File: config.mk
export PLATFORM = ihp-sg13g2
export DESIGN_NAME = stack_cmd_driver_flat
export DESIGN_NICKNAME = d
export VERILOG_FILES = /design/src/rtl/stack_pkg.sv /design/src/rtl/stack_cmd_driver_if.sv /design/src/rtl/stack_level_tracker.sv /design/src/rtl/stack_cmd_driver.sv /design/src/flat_wrapper.sv
export SDC_FILE = /design/constraint.sdc
export NUM_CORES = 1
export LEC_CHECK = 0
export ABC_AREA = 1
export BUFFER_PORTS_ARGS = -buffer_cell sg13g2_buf_2
export CORE_ASPECT_RATIO = 1.2
export CORE_MARGIN = 22
export CORE_UTILIZATION = 45
export CTS_CLUSTER_DIAMETER = 40
export DETAILED_ROUTE_END_ITERATION = 10
export PLACE_DENSITY = 0.71
export SYNTH_ARGS = -nofsm -noshare
export SYNTH_HDL_FRONTEND = slang
export SYNTH_SLANG_ARGS = --single-unit
File: constraint.sdc
create_clock -name clk -period 1.2 [get_ports clk]
set_input_delay 0.12 -clock clk [delete_from_list [all_inputs] [get_ports clk]]
set_output_delay 0.12 -clock clk [all_outputs]
set_load 0.03 [all_outputs]
File: src/rtl/stack_pkg.sv
// Shared constants for the stack command driver: defaults, opcodes, FSM encoding.
package stack_pkg;

    localparam int STACK_DATA_W = 4;
    localparam int STACK_DEPTH  = 8;

    // Command opcodes carried on cmd_op.
    localparam logic OP_PUSH = 1'b0;
    localparam logic OP_POP  = 1'b1;

    // Driver FSM encoding, also visible on the dbg_state port.
    localparam logic [1:0] ST_IDLE  = 2'd0;
    localparam logic [1:0] ST_ISSUE = 2'd1;
    localparam logic [1:0] ST_WAIT  = 2'd2;
    localparam logic [1:0] ST_RESP  = 2'd3;

    // Read-latency countdown width; RD_LAT is at most 4.
    localparam int WAIT_W = 3;

endpackage

File: src/rtl/stack_cmd_driver_if.sv
// Command/response stream bundle between the command source and the driver.
// Handshake rule for both streams: a transfer happens on the rising clk edge
// where valid and ready are both high; the producer holds valid and payload
// stable until that edge and never withdraws valid before it.
interface stack_cmd_if #(
    parameter int DATA_W = 4
) ();
    logic              cmd_valid;
    logic              cmd_ready;
    logic              cmd_op;
    logic [DATA_W-1:0] cmd_data;
    logic              rsp_valid;
    logic              rsp_ready;
    logic [DATA_W-1:0] rsp_data;
    logic              rsp_err;

    // Command source / response consumer side.
    modport master (
        output cmd_valid, cmd_op, cmd_data, rsp_ready,
        input  cmd_ready, rsp_valid, rsp_data, rsp_err
    );

    // Driver side.
    modport slave (
        input  cmd_valid, cmd_op, cmd_data, rsp_ready,
        output cmd_ready, rsp_valid, rsp_data, rsp_err
    );
endinterface

File: src/rtl/stack_level_tracker.sv
// Shadow occupancy counter for the attached stack, with a bound guard and a
// sticky flag raised whenever the shadow view and the stack flags disagree.
module stack_level_tracker #(
    parameter int DEPTH = 8,
    parameter int LVL_W = $clog2(DEPTH + 1)
) (
    input  logic             clk,
    input  logic             rst,
    input  logic             inc_i,
    input  logic             dec_i,
    input  logic             chk_en_i,
    input  logic             stk_full_i,
    input  logic             stk_empty_i,
    output logic [LVL_W-1:0] level_o,
    output logic             desync_o
);

    localparam logic [LVL_W-1:0] FULL_LVL = LVL_W'(DEPTH);

    logic [LVL_W-1:0] level_q, level_d;
    logic             desync_q, desync_d;

    // Next level with saturation; an out-of-range step or a flag mismatch while idle latches desync.
    always_comb begin
        level_d  = level_q;
        desync_d = desync_q;
        if (inc_i) begin
            if (level_q == FULL_LVL) desync_d = 1'b1;
            else                     level_d  = level_q + LVL_W'(1);
        end else if (dec_i) begin
            if (level_q == '0) desync_d = 1'b1;
            else               level_d  = level_q - LVL_W'(1);
        end
        if (chk_en_i && ((stk_full_i != (level_q == FULL_LVL)) ||
                         (stk_empty_i != (level_q == '0)))) begin
            desync_d = 1'b1;
        end
    end

    // Level and sticky desync registers; only rst clears desync.
    always_ff @(posedge clk) begin
        if (rst) begin
            level_q  <= '0;
            desync_q <= 1'b0;
        end else begin
            level_q  <= level_d;
            desync_q <= desync_d;
        end
    end

    assign level_o  = level_q;
    assign desync_o = desync_q;

endmodule

File: src/rtl/stack_cmd_driver.sv
// Initiator side of the stack push/pop interface: accepts one command at a
// time, rejects illegal push/pop using the stack's own flags, issues a single
// cycle pulse otherwise, waits out the read latency on pops and returns one
// registered response per command.
module stack_cmd_driver
    import stack_pkg::*;
#(
    parameter int DATA_W = STACK_DATA_W,
    parameter int DEPTH  = STACK_DEPTH,
    parameter int RD_LAT = 1,
    parameter int LVL_W  = $clog2(DEPTH + 1)
) (
    input  logic              clk,
    input  logic              rst,
    stack_cmd_if.slave        cmd,
    output logic              stk_push,
    output logic              stk_pop,
    output logic [DATA_W-1:0] stk_din,
    input  logic [DATA_W-1:0] stk_dout,
    input  logic              stk_full,
    input  logic              stk_empty,
    output logic [LVL_W-1:0]  level,
    output logic              desync,
    output logic [1:0]        dbg_state
);

    logic [1:0]        state_q, state_d;
    logic              op_q, op_d;
    logic [WAIT_W-1:0] wait_cnt_q, wait_cnt_d;
    logic              cmd_ready_q, cmd_ready_d;
    logic              rsp_valid_q, rsp_valid_d;
    logic              rsp_err_q, rsp_err_d;
    logic [DATA_W-1:0] rsp_data_q, rsp_data_d;
    logic              stk_push_q, stk_push_d;
    logic              stk_pop_q, stk_pop_d;
    logic [DATA_W-1:0] stk_din_q, stk_din_d;

    // FSM next state and next values of every registered output.
    always_comb begin
        state_d     = state_q;
        op_d        = op_q;
        wait_cnt_d  = wait_cnt_q;
        cmd_ready_d = cmd_ready_q;
        rsp_valid_d = rsp_valid_q;
        rsp_err_d   = rsp_err_q;
        rsp_data_d  = rsp_data_q;
        stk_din_d   = stk_din_q;
        stk_push_d  = 1'b0;
        stk_pop_d   = 1'b0;
        case (state_q)
            ST_IDLE: begin
                if (cmd.cmd_valid) begin
                    op_d        = cmd.cmd_op;
                    cmd_ready_d = 1'b0;
                    if ((cmd.cmd_op == OP_PUSH && stk_full) ||
                        (cmd.cmd_op == OP_POP && stk_empty)) begin
                        state_d     = ST_RESP;
                        rsp_valid_d = 1'b1;
                        rsp_err_d   = 1'b1;
                        rsp_data_d  = '0;
                    end else begin
                        state_d    = ST_ISSUE;
                        stk_push_d = (cmd.cmd_op == OP_PUSH);
                        stk_pop_d  = (cmd.cmd_op == OP_POP);
                        stk_din_d  = cmd.cmd_data;
                    end
                end
            end
            ST_ISSUE: begin
                if (op_q == OP_PUSH) begin
                    state_d     = ST_RESP;
                    rsp_valid_d = 1'b1;
                    rsp_err_d   = 1'b0;
                    rsp_data_d  = '0;
                end else begin
                    state_d    = ST_WAIT;
                    wait_cnt_d = WAIT_W'(RD_LAT);
                end
            end
            ST_WAIT: begin
                // Count of 1 marks the cycle in which stk_dout carries the popped word.
                if (wait_cnt_q == WAIT_W'(1)) begin
                    state_d     = ST_RESP;
                    rsp_valid_d = 1'b1;
                    rsp_err_d   = 1'b0;
                    rsp_data_d  = stk_dout;
                end else begin
                    wait_cnt_d = wait_cnt_q - WAIT_W'(1);
                end
            end
            ST_RESP: begin
                if (cmd.rsp_ready) begin
                    state_d     = ST_IDLE;
                    cmd_ready_d = 1'b1;
                    rsp_valid_d = 1'b0;
                    rsp_err_d   = 1'b0;
                    rsp_data_d  = '0;
                end
            end
            default: begin
                state_d     = ST_IDLE;
                cmd_ready_d = 1'b1;
            end
        endcase
    end

    // State and output registers; reset abandons any pulse, wait or response in flight.
    always_ff @(posedge clk) begin
        if (rst) begin
            state_q     <= ST_IDLE;
            op_q        <= OP_PUSH;
            wait_cnt_q  <= '0;
            cmd_ready_q <= 1'b1;
            rsp_valid_q <= 1'b0;
            rsp_err_q   <= 1'b0;
            rsp_data_q  <= '0;
            stk_push_q  <= 1'b0;
            stk_pop_q   <= 1'b0;
            stk_din_q   <= '0;
        end else begin
            state_q     <= state_d;
            op_q        <= op_d;
            wait_cnt_q  <= wait_cnt_d;
            cmd_ready_q <= cmd_ready_d;
            rsp_valid_q <= rsp_valid_d;
            rsp_err_q   <= rsp_err_d;
            rsp_data_q  <= rsp_data_d;
            stk_push_q  <= stk_push_d;
            stk_pop_q   <= stk_pop_d;
            stk_din_q   <= stk_din_d;
        end
    end

    // Shadow level follows the issued pulses; flags are compared only while idle.
    stack_level_tracker #(
        .DEPTH (DEPTH),
        .LVL_W (LVL_W)
    ) u_level (
        .clk         (clk),
        .rst         (rst),
        .inc_i       (stk_push_q),
        .dec_i       (stk_pop_q),
        .chk_en_i    (state_q == ST_IDLE),
        .stk_full_i  (stk_full),
        .stk_empty_i (stk_empty),
        .level_o     (level),
        .desync_o    (desync)
    );

    assign cmd.cmd_ready = cmd_ready_q;
    assign cmd.rsp_valid = rsp_valid_q;
    assign cmd.rsp_err   = rsp_err_q;
    assign cmd.rsp_data  = rsp_data_q;
    assign stk_push      = stk_push_q;
    assign stk_pop       = stk_pop_q;
    assign stk_din       = stk_din_q;
    assign dbg_state     = state_q;

endmodule

File: src/flat_wrapper.sv
// flat-port wrapper written by rule: the top's interface ports become plain ports
module stack_cmd_driver_flat import stack_pkg::*;
#(
    parameter int DATA_W = STACK_DATA_W,
    parameter int DEPTH  = STACK_DEPTH,
    parameter int RD_LAT = 1,
    parameter int LVL_W  = $clog2(DEPTH + 1)
)
  (clk, rst, stk_push, stk_pop, stk_din, stk_dout, stk_full, stk_empty, level, desync, dbg_state, cmd_cmd_valid, cmd_cmd_op, cmd_cmd_data, cmd_rsp_ready, cmd_cmd_ready, cmd_rsp_valid, cmd_rsp_data, cmd_rsp_err);
  stack_cmd_if #(.DATA_W(DATA_W)) cmd_i ();
  input  logic clk;
  input  logic rst;
  output logic stk_push;
  output logic stk_pop;
  output logic [DATA_W-1:0] stk_din;
  input  logic [DATA_W-1:0] stk_dout;
  input  logic stk_full;
  input  logic stk_empty;
  output logic [LVL_W-1:0] level;
  output logic desync;
  output logic [1:0] dbg_state;
  input wire logic [$bits(cmd_i.cmd_valid)-1:0] cmd_cmd_valid;
  input wire logic [$bits(cmd_i.cmd_op)-1:0] cmd_cmd_op;
  input wire logic [$bits(cmd_i.cmd_data)-1:0] cmd_cmd_data;
  input wire logic [$bits(cmd_i.rsp_ready)-1:0] cmd_rsp_ready;
  output wire logic [$bits(cmd_i.cmd_ready)-1:0] cmd_cmd_ready;
  output wire logic [$bits(cmd_i.rsp_valid)-1:0] cmd_rsp_valid;
  output wire logic [$bits(cmd_i.rsp_data)-1:0] cmd_rsp_data;
  output wire logic [$bits(cmd_i.rsp_err)-1:0] cmd_rsp_err;
  assign cmd_i.cmd_valid = cmd_cmd_valid;
  assign cmd_i.cmd_op = cmd_cmd_op;
  assign cmd_i.cmd_data = cmd_cmd_data;
  assign cmd_i.rsp_ready = cmd_rsp_ready;
  assign cmd_cmd_ready = cmd_i.cmd_ready;
  assign cmd_rsp_valid = cmd_i.rsp_valid;
  assign cmd_rsp_data = cmd_i.rsp_data;
  assign cmd_rsp_err = cmd_i.rsp_err;
  stack_cmd_driver #(.DATA_W(DATA_W), .DEPTH(DEPTH), .RD_LAT(RD_LAT), .LVL_W(LVL_W)) u_core (.clk(clk), .rst(rst), .cmd(cmd_i), .stk_push(stk_push), .stk_pop(stk_pop), .stk_din(stk_din), .stk_dout(stk_dout), .stk_full(stk_full), .stk_empty(stk_empty), .level(level), .desync(desync), .dbg_state(dbg_state));
endmodule
==> results.md, run 1 <==
- Synth Instances: 157
- Clock latency on the worst-skew pair: 200 ps
- Top post-synthesis cells by area: dfrbpq_1 (51%), a21oi_1 (7.9%), nand2_1 (7.9%), o21ai_1 (4.3%), inv_1 (4.2%)
- First-pass GRT wire length: 7.20 mm
- CP max FO: 6
- Register area share after synthesis: 0.510
- Area of the die: 13400 µm²
- IR drop worst, VDD: 5560 µV
- Layout Utilization: 0.591
- Die height: 122 µm
- Initial core utilization: 0.471
- Share of post-route cells with drive strength above 1: 0.213
- Cell area power density: 801 nW/µm²
- WHS: 60.8 ps
- Initial antenna violation count: 0
- Clock Root Buffer: buf_4
- Crit end category: flip-flop
- Metal4 WL post-DR: 81 µm
- Final global-route overflow total: 0
- Max Cap Violations: 0
- Worst path top cell family by delay: simple AND/OR/NAND/NOR gates
- Core ar.: 4900 µm²
- Area leader, netlist: dfrbpq_1
- Antenna cell count: 0
- Measured slew at the worst slew-check pin: 221 ps
- CTS buffer count: 5
- Cell variety after synth: 22
- Cells after DPL: 217
- Depth of the CTS H-tree: 2
- WP buf/inv: 0
- Fin crit share: 0.920
- Most numerous cell in the Yosys netlist: nand2_1
- Site Rows: 20
- Synth-to-layout area growth: 25.6%
- Maximum clock frequency: 905 MHz
- DRT Pass-1 Iters: 4
- WP data arrival: 1180 ps
- Wire per inst: 20.3 µm
- Largest net degree at the start of global routing: 9
- Worst min path class: input port to flip-flop
- Average size of a mapped cell: 14.7 µm²
- Run status: finished clean
- Clk buf depth: 2
- Clock Pin Slew Worst Setup and Hold Paths: 50 ps
- Max-fanout violation count: 0
- Non-Filler Instances: 225
- Worst Path Required: 1280 ps
- Fin. Hold Viols: 0
- Slew Limit Fails: 0
- LEAKAGE: 0.135 µW
- Antenna viol nets, final: 0
- Max Used Layer: Metal4
- Clock Skews: 6.33 ps
- Detailed-route via count: 1134
- Hpwl dp: 3.72 mm
- Metal2 wire length: 2.77 mm
- CTS tree: built
- Vias/cell: 5.04
- CP peak stage delay: 260 ps
- Tapcells: 0
- # IOs: 35
- GRT Overall Usage: 0.0489
- GP Congestion: 0.511
- YS warnings: 1
- Routed wire length: 4.56 mm
- Storage element area: 1180 µm²
- Area of the multi-input gates: 992 µm²
- Post-route DRC: 0
- Filler cells: 286
- Critical Path, Cell by Cell: nor2_2, nand2_1, a21oi_1, nor2_1, nand2_2, nand2b_1, nor2b_1
- Min cycle time layout: 1100 ps
- Synth cell count leaders: nand2_1 (25), dfrbpq_1 (24), a21oi_1 (20)
- RSZ-0062 raised after global routing: true
- Post-layout nets: 242
- Post-synthesis register bit count: 24
- Final setup violation count: 0
- Number of global-route vias before repair: 1112
- Commonest register cell after synthesis: dfrbpq_1
- CP max-delay cell: dfrbpq_1
- Startpoint Class: flip-flop
- Die span in x: 109 µm
- Slew headroom: 0.912
- Synth Cell Area: 2310 µm²
- TNS Setup: 0 ps
- Metal3 WL: 1.71 mm
- Synth top area share: 0.510
- I/O Buffers: 34
- Hold_buf cts: 0
- Setup CP Type: flip-flop to flip-flop
- DRT iter0 DRCs: 49
- Sink Count: 24
[repair_timing]
item | in CTS | in global routing
endpoints found under the setup margin | 0 | 6
setup buffers | 0 | 3
hold endpoints to repair | 0 | 0
resized for setup | 0 | 0
[flip-flops by register name, indices dropped and copies added (netlist names)]
| name | count |
|---|---|
| u_core.wait_cnt_q | 3 |
| u_core.u_level.level_o | 4 |
| u_core.cmd.rsp_valid | 1 |
| u_core.cmd.rsp_err | 1 |
| u_core.stk_pop | 1 |
| u_core.stk_push | 1 |
| u_core.dbg_state | 2 |
| u_core.cmd.cmd_ready | 1 |
| u_core.cmd.rsp_data | 4 |
| u_core.op_q | 1 |
| u_core.stk_din | 4 |
| u_core.u_level.desync_o | 1 |
[metrics by stage]
step	power, µW	cell area, µm²	setup WS, ps
5_1_grt	2440	2900	-5.79
3_3_place_gp	1970	2800	165
6_report	2320	2900	95.4
3_5_place_dp	2000	2800	56.6
4_1_cts	2320	2880	40.0
2_1_floorplan	1790	2470	122
[where the power goes]
| group | switching [µW] | internal [µW] | total, µW |
|---|---|---|---|
| combinational | 386 | 263 | 649 |
| sequential | 68.3 | 1270 | 1340 |
| clock | 174 | 154 | 328 |
[worst paths after layout]
path / start / to / slack [ps] / cells after the start
min reg2reg: u_core.stk_din[2] / u_core.stk_din[2] / 290 / 2
max reg2reg: u_core.dbg_state[1] / u_core.cmd.rsp_data[1] / 100 / 7
max: u_core.dbg_state[1] / u_core.cmd.rsp_data[1] / 100 / 7
min: cmd_cmd_op / u_core.stk_push / 60 / 2
[area by class of cell]
| cell class | instances | share of cell area |
|---|---|---|
| timing repair buffer | 43 | 0.129 |
| inverter | 19 | 0.0376 |
| tie | 24 | 0.0601 |
| clock buffer | 5 | 0.0250 |
| sequential | 24 | 0.406 |
| multi-input combinational | 110 | 0.343 |
[per-layer routing]
layer,GRT usage,vias to the layer above
Metal2,0.140,476
Metal3,0.0655,13
Metal4,0,0
Metal5,0,-
Metal1,-,645
[cell families (layout without fill, tap and decap cells)]
family | after synthesis | after routing | synth area share
compound gates | 33 | 33 | 0.133
xor+xnor | 4 | 4 | 0.0252
buf+inv | 22 | 67 | 0.0566
flops | 24 | 24 | 0.510
other cells | 1 | 24 | 0.00315
simple gates | 73 | 73 | 0.272
[layout by cell type, fill, tap and decap left out]
master / count
nand3b_1: 1
buf_1: 9
nor3_2: 2
xnor2_1: 3
tiehi: 24
dfrbpq_1: 24
nand2_1: 25
nand3_1: 9
nand4_1: 1
nand2b_1: 5
nor2b_2: 1
nand2_2: 2
xor2_1: 1
nor2_2: 3
a21oi_1: 20
buf_2: 34
buf_4: 5
o21ai_1: 11
nor2b_1: 7
inv_1: 18
nor2_1: 12
a21o_1: 2
inv_4: 1
nor3_1: 5
Power figures use the tool's default switching activity.
==> inputs of run 2 (changes only) <==
--- a/config.mk
+++ b/config.mk
@@ -7,12 +7,15 @@
 export LEC_CHECK = 0
 export ABC_AREA = 1
 export BUFFER_PORTS_ARGS = -buffer_cell sg13g2_buf_2
+export CAP_MARGIN = 20
 export CORE_ASPECT_RATIO = 1.2
 export CORE_MARGIN = 22
 export CORE_UTILIZATION = 45
 export CTS_CLUSTER_DIAMETER = 40
 export DETAILED_ROUTE_END_ITERATION = 10
-export PLACE_DENSITY = 0.71
+export PLACE_DENSITY = 0.7
+export RECOVER_POWER = 100
 export SYNTH_ARGS = -nofsm -noshare
 export SYNTH_HDL_FRONTEND = slang
+export SYNTH_HIERARCHICAL = 1
 export SYNTH_SLANG_ARGS = --single-unit
==> run 2 against run 1 <==
Effect of this change:
- via count up 1.2%
- worst setup slack better by 41 ps
- worst hold slack better by 13 ps
- sequential cell count unchanged
- clock-buffer cell count unchanged
- first-iteration DRC count up 130%
- highest routed layer unchanged
==> results.md, run 2 <==
- Run status: finished clean
- Slew headroom: 0.881 (-0.0307)
- Area leader, netlist: dfrbpq_1
- Synth top area share: 0.487 (-0.0233)
- CP max FO: 8 (+2)
- Max-fanout violation count: 0 (unchanged)
- Hpwl dp: 3.57 mm (-4.1%)
- Metal4 WL post-DR: 33 µm (-59%)
- Largest net degree at the start of global routing: 9 (unchanged)
- Crit end category: flip-flop
- Initial antenna violation count: 0 (unchanged)
- DRT Pass-1 Iters: 4 (unchanged)
- CTS tree: built
- Final worst setup slack: 136 ps (+41.0 ps)
- Post-CTS setup buffer count: 0 (unchanged)
- Slew Limit Fails: 0 (unchanged)
- CP max-delay cell: dfrbpq_1
- First-pass GRT wire length: 7.14 mm (-0.81%)
- Cell variety after synth: 23 (+4.5%)
- Metal3 WL: 1.66 mm (-2.8%)
- Initial core utilization: 0.456 (-0.0144)
- Worst r2r src: u_core/dbg_state[0]
- Top post-synthesis cells by area: dfrbpq_1 (49%), nand2_1 (11%), a21oi_1 (6.8%), o21ai_1 (6.0%), inv_1 (5.2%)
- Fin crit share: 0.886 (-0.0342)
- I/O Buffers: 34 (unchanged)
- Number of global-route vias before repair: 1186 (+6.7%)
- Post-synthesis register bit count: 24 (unchanged)
- Post-route DRC: 0 (unchanged)
- Max Cap Violations: 0 (unchanged)
- Core ar.: 5300 µm² (+8.1%)
- Most numerous cell in the Yosys netlist: nand2_1
- Final global-route overflow total: 0 (unchanged)
- Top cell by count, worst path: buf_1
- Dpl cell area: 2910 µm² (+3.9%)
- Final setup violation count: 0 (unchanged)
- Share of post-route cells with drive strength above 1: 0.130 (-0.0831)
- # IOs: 35 (unchanged)
- Synth cell count leaders: nand2_1 (35), dfrbpq_1 (24), inv_1 (23)
- Leading cell type in the layout, fill and taps excluded: nand2_1
- Max Used Layer: Metal4
- Routed wire length: 4.33 mm (-5.2%)
- CTS buffer count: 5 (unchanged)
- TNS Setup: 0 ps (unchanged)
- Tapcells: 0 (unchanged)
- Detailed-route via count: 1148 (+1.2%)
- Commonest register cell after synthesis: dfrbpq_1
- Clock Pin Slew Worst Setup and Hold Paths: 50 ps (about the same)
- CP peak stage delay: 250 ps (about the same)
- Worst Hold Depth: 2 (unchanged)
- Worst Path Required: 1270 ps (about the same)
- Cell area power density: 936 nW/µm² (+17%)
- Average size of a mapped cell: 14.0 µm² (-4.9%)
- Depth of the CTS H-tree: 2 (unchanged)
- Die span in x: 111 µm (+1.4%)
- GP Congestion: 0.512 (+0.20%)
- Hold_sp: cmd_cmd_op
- GRT Overall Usage: 0.0484 (-0.000509)
- Synth Instances: 173 (+10%)
- Startpoint Class: flip-flop
- Measured slew at the worst slew-check pin: 298 ps (+76.9 ps)
- Post-layout nets: 255 (+5.4%)
- Clk buf depth: 2 (unchanged)
- YS warnings: 5 (+4)
- Clock latency on the worst-skew pair: 200 ps (about the same)
- Hold_buf cts: 0 (unchanged)
- R2R cell count: 7 (unchanged)
- Worst min path class: input port to flip-flop
- RSZ-0062 raised after global routing: false
- Clock Skews: 5.33 ps (-0.998 ps)
- Sink Count: 24 (unchanged)
- Post_cts resized: 0 (unchanged)
- Antenna viol nets, final: 0 (unchanged)
- WHS: 73.3 ps (+12.5 ps)
- Die height: 124 µm (+1.5%)
- IR drop worst, VDD: 14300 µV (+160%)
- Antenna cell count: 0 (unchanged)
- Maximum clock frequency: 940 MHz (+3.9%)
- Wire per inst: 18.2 µm (-10%)
- Place WS: 182 ps (+125 ps)
- Site Rows: 21 (+5.0%)
- Metal2 wire length: 2.63 mm (-5.2%)
- WP data arrival: 1130 ps (-50 ps)
- Critical Path, Cell by Cell: nor2_2, nand2_1, nor2b_1, nand2_2, buf_1, buf_1, a21oi_1
- Fin area: 2940 µm² (+1.4%)
- LEAKAGE: 0.152 µW (+13%)
- Synth-to-layout area growth: 21.6%
- CP Launch Point: u_core/dbg_state[0]
- Clock Root Buffer: buf_4
- Min cycle time layout: 1060 ps (-41.0 ps)
- Vias/cell: 4.82 (-4.3%)
- Area of the die: 13800 µm² (+3.0%)
- Register area share after synthesis: 0.487 (-0.0233)
- Synth Cell Area: 2420 µm² (+4.8%)
- Fin. Hold Viols: 0 (unchanged)
- Setup CP Type: flip-flop to flip-flop
- DRT iter0 DRCs: 111 (+130%)
- Most frequent cells in the layout: nand2_1 (36), buf_1 (25), dfrbpq_1 (24), tiehi (24), inv_1 (23)
==> run 2: cell count changes in the layout (fill, tap and decap cells not counted), sizes merged <==
cell / before / now
a21o: 2 / 1
nor2b: 8 / 5
nor3: 7 / 6
nand2b: 5 / 1
a22oi: 0 / 2
o21ai: 11 / 16
nand3: 9 / 5
nor2: 15 / 19
nand2: 27 / 40
nand4: 1 / 0
buf: 48 / 44
a21oi: 20 / 19
inv: 19 / 26
xnor2: 3 / 4
==> run 2: worst paths after layout <==
kind                       end  slack (ps)
max reg2reg  u_core/stk_din[0]         140
max          u_core/stk_din[0]         140
min            u_core/stk_push          70
min reg2reg  u_core/stk_din[3]         290
==> run 2: through the flow <==
stage,instances,total power (µW),util
after floorplan,195,2200,-
final,238,2750,0.555
after global placement,233,2500,0.550
after global routing,238,2940,0.555
after detailed placement,233,2510,0.550
after CTS,238,2830,0.564
==> run 2: kinds of logic (layout without fill, tap and decap cells) <==
logic type | after synthesis | after routing | share of synthesized area
AND/OR/NAND/NOR | 77 | 77 | 0.266
AO/OA/AOI/OAI | 38 | 38 | 0.148
buffers and inverters | 27 | 70 | 0.0638
flip-flops | 24 | 24 | 0.487
XOR/XNOR | 5 | 5 | 0.0300
other | 2 | 24 | 0.00601
==> run 2: worst max-delay path: cells and delay by family, from the launching register on <==
kind,cells,cell delay (ps)
buffers and inverters,2,240
AOI/OAI and AO/OA,1,70
DFF,1,250
and+or+nand+nor,4,370
==> run 2: power by group <==
part	internal (µW)	switching, µW	total [µW]
Sequential	1400	110	1510
Combinational	309	611	919
Clock	154	170	324
==> run 2: final cells by class <==
type	instances	area [µm²]
clock buffer	5	72.6
fill	338	2360
inverter	26	147
multi-input combinational	120	1060
sequential	24	1180
tie	24	174
timing repair buffer	39	308
==> run 2: layer usage <==
layer	global-route usage	vias to the layer above
Metal4	0	0
Metal3	0.0695	10
Metal1	-	677
Metal5	0	-
Metal2	0.132	461
==> inputs of run 3 (changes only) <==
--- a/config.mk
+++ b/config.mk
@@ -8,12 +8,11 @@
 export ABC_AREA = 1
 export BUFFER_PORTS_ARGS = -buffer_cell sg13g2_buf_2
 export CAP_MARGIN = 20
-export CORE_ASPECT_RATIO = 1.2
 export CORE_MARGIN = 22
-export CORE_UTILIZATION = 45
+export CORE_UTILIZATION = 54
 export CTS_CLUSTER_DIAMETER = 40
 export DETAILED_ROUTE_END_ITERATION = 10
-export PLACE_DENSITY = 0.7
+export PLACE_DENSITY = 0.82
 export RECOVER_POWER = 100
 export SYNTH_ARGS = -nofsm -noshare
 export SYNTH_HDL_FRONTEND = slang
==> constraint.sdc (replaced) <==
create_clock -name clk -period 1.2 [get_ports clk]
set_input_delay 0.18 -clock clk [delete_from_list [all_inputs] [get_ports clk]]
set_output_delay 0.18 -clock clk [all_outputs]
set_load 0.03 [all_outputs]
==> run 3 against run 2 <==
Effect of this change:
- final area decreased by 0.93%
- clock power is 23% lower
- core utilization increased by 12 points
- non-clock buffer count fell by 1
- via count rose by 7.6%
- clock skew about the same
- sequential cell count did not move
- clock-buffer cell count did not move
- critical path depth increased by 2
- sequential power is essentially flat
- combinational power is 2.8% higher
- critical endpoint is now u_core/cmd.rsp_data[1]
- largest cell class unchanged
- highest routed layer unchanged
==> results.md, run 3 (same netlist as run 2, synthesis figures left out) <==
- Run status: finished clean
- Post-CTS setup buffer count: 0 (unchanged)
- Fin. Hold Viols: 0 (unchanged)
- Number of global-route vias before repair: 1221 (+3.0%)
- WP buf/inv: 2 (unchanged)
- First-pass GRT wire length: 7.52 mm (+5.3%)
- IR drop worst, VDD: 7830 µV (-45%)
- Setup CP Type: flip-flop to flip-flop
- Non-Filler Instances: 237 (-0.42%)
- Antenna viol nets, final: 0 (unchanged)
- TNS Setup: 0 ps (unchanged)
- Die span in x: 111 µm (unchanged)
- Worst Path Required: 1280 ps (about the same)
- Detailed-route via count: 1235 (+7.6%)
- GP Congestion: 0.522 (+1.9%)
- Cells after DPL: 232 (-0.43%)
- Top cell by count, worst path: nand2_1
- I/O Buffers: 34 (unchanged)
- Depth of the CTS H-tree: 2 (unchanged)
- Startpoint Class: flip-flop
- Wire per inst: 19.6 µm (+8.1%)
- Post-route DRC: 0 (unchanged)
- Metal3 WL: 1.67 mm (+0.18%)
- CP max FO: 8 (unchanged)
- Tapcells: 0 (unchanged)
- Final global-route overflow total: 0 (unchanged)
- Clock Pin Slew Worst Setup and Hold Paths: 70 ps (+20 ps)
- Cell area power density: 928 nW/µm² (-0.85%)
- DRT Pass-1 Iters: 4 (unchanged)
- Slew headroom: 0.886 (+0.00477)
- Maximum clock frequency: 927 MHz (-1.4%)
- Fin crit share: 0.899 (+0.0127)
- Dpl cell area: 2910 µm² (-0.25%)
- Max Cap Violations: 0 (unchanged)
- Hpwl dp: 3.90 mm (+9.4%)
- Layout Utilization: 0.679 (+0.124)
- CTS tree: built
- Min cycle time layout: 1080 ps (+15.3 ps)
- Antenna cell count: 0 (unchanged)
- WP data arrival: 1160 ps (+30 ps)
- CTS buffer count: 5 (unchanged)
- Leading cell type in the layout, fill and taps excluded: nand2_1
- Final setup violation count: 0 (unchanged)
- Routed wire length: 4.66 mm (+7.7%)
- CP max-delay cell: dfrbpq_1
- Clock latency on the worst-skew pair: 200 ps (about the same)
- Area of the die: 12300 µm² (-11%)
- Site Rows: 17 (-19%)
- Largest net degree at the start of global routing: 9 (unchanged)
- Crit end category: flip-flop
- Most frequent cells in the layout: nand2_1 (35), buf_1 (24), dfrbpq_1 (24), tiehi (24), inv_1 (23)
- Worst Hold Depth: 2 (unchanged)
- Measured slew at the worst slew-check pin: 286 ps (-12.0 ps)
- WHS: 129 ps (+55.8 ps)
- DRT iter0 DRCs: 107 (-3.6%)
- Synth-to-layout area growth: 20.5%
- GRT Overall Usage: 0.0561 (+0.00773)
- Critical path depth in cells: 9 (+2)
- R2R cell count: 9 (+2)
- Initial core utilization: 0.564 (+0.107)
- Die height: 111 µm (-11%)
- Critical Path, Cell by Cell: buf_1, nand2_2, inv_2, nand2_1, nand2_2, nor2_2, nand2_1, nand2_1, nor2_1
- Clock Root Buffer: buf_2
- Post-layout nets: 254 (-0.39%)
- Initial antenna violation count: 0 (unchanged)
- Worst path top cell family by delay: simple AND/OR/NAND/NOR gates
- Metal4 WL post-DR: 169 µm (+410%)
- Fin area: 2910 µm² (-0.93%)
- Clk buf depth: 2 (unchanged)
- CP peak stage delay: 260 ps (about the same)
- Slew Limit Fails: 0 (unchanged)
- # IOs: 35 (unchanged)
- Hold_buf cts: 0 (unchanged)
- Worst min path class: input port to flip-flop
- RSZ-0062 raised after global routing: false
- Post_cts resized: 0 (unchanged)
- Metal2 wire length: 2.82 mm (+7.3%)
- LEAKAGE: 0.0944 µW (-38%)
- Max-fanout violation count: 0 (unchanged)
- Vias/cell: 5.21 (+8.0%)
- Sink Count: 24 (unchanged)
- Share of post-route cells with drive strength above 1: 0.139 (+0.00899)
- Core ar.: 4290 µm² (-19%)
- Clock Skews: 5.26 ps (-0.0741 ps)
-- run 3: changes by cell type in the layout (fill, tap and decap cells not counted), sizes merged --
cell  delta
buf      -1
-- run 3: area by class of cell --
class	instances	area (µm²)
Clock buffer	5	45.4
Fill cell	235	1380
Inverter	26	147
Multi-Input combinational cell	120	1070
Sequential cell	24	1180
Tie cell	24	174
Timing Repair Buffer	38	301
-- run 3: final timing paths --
check,startpoint,end,slack [ps]
hold / removal,cmd_cmd_op,u_core/stk_push,130
hold reg to reg,u_core/stk_din[2],u_core/stk_din[2],300
setup / recovery,u_core/dbg_state[1],u_core/cmd.rsp_data[1],120
setup reg to reg,u_core/dbg_state[1],u_core/cmd.rsp_data[1],120
-- run 3: worst reg2reg max path, stage by stage (launching register included) --
cell and delay [ps]:
dfrbpq_1 260, buf_1 140, nand2_2 100, inv_2 80, nand2_1 80, nand2_2 60
nor2_2 90, nand2_1 40, nand2_1 50, nor2_1 60
-- run 3: metrics by stage --
| step | setup WS, ps | total power [µW] |
|---|---|---|
| 6_report | 121 | 2700 |
| 5_1_grt | 10.4 | 2860 |
| 4_1_cts | 144 | 2760 |
| 3_5_place_dp | 167 | 2520 |
| 3_3_place_gp | 238 | 2470 |
| 2_1_floorplan | 217 | 2200 |
-- run 3: power breakdown --
part           internal, µW  switching (µW)  total [µW]
sequential             1390             118        1510
clock                  83.7             167         251
combinational           311             634         945
-- run 3: layer usage --
metal / GRT usage / vias up / part of all wire
Metal2: 0.165 / 525 / 0.61
Metal1: - / 673 / -
Metal5: 0 / - / 0
Metal4: 0.00316 / 0 / 0.036
Metal3: 0.0699 / 37 / 0.36
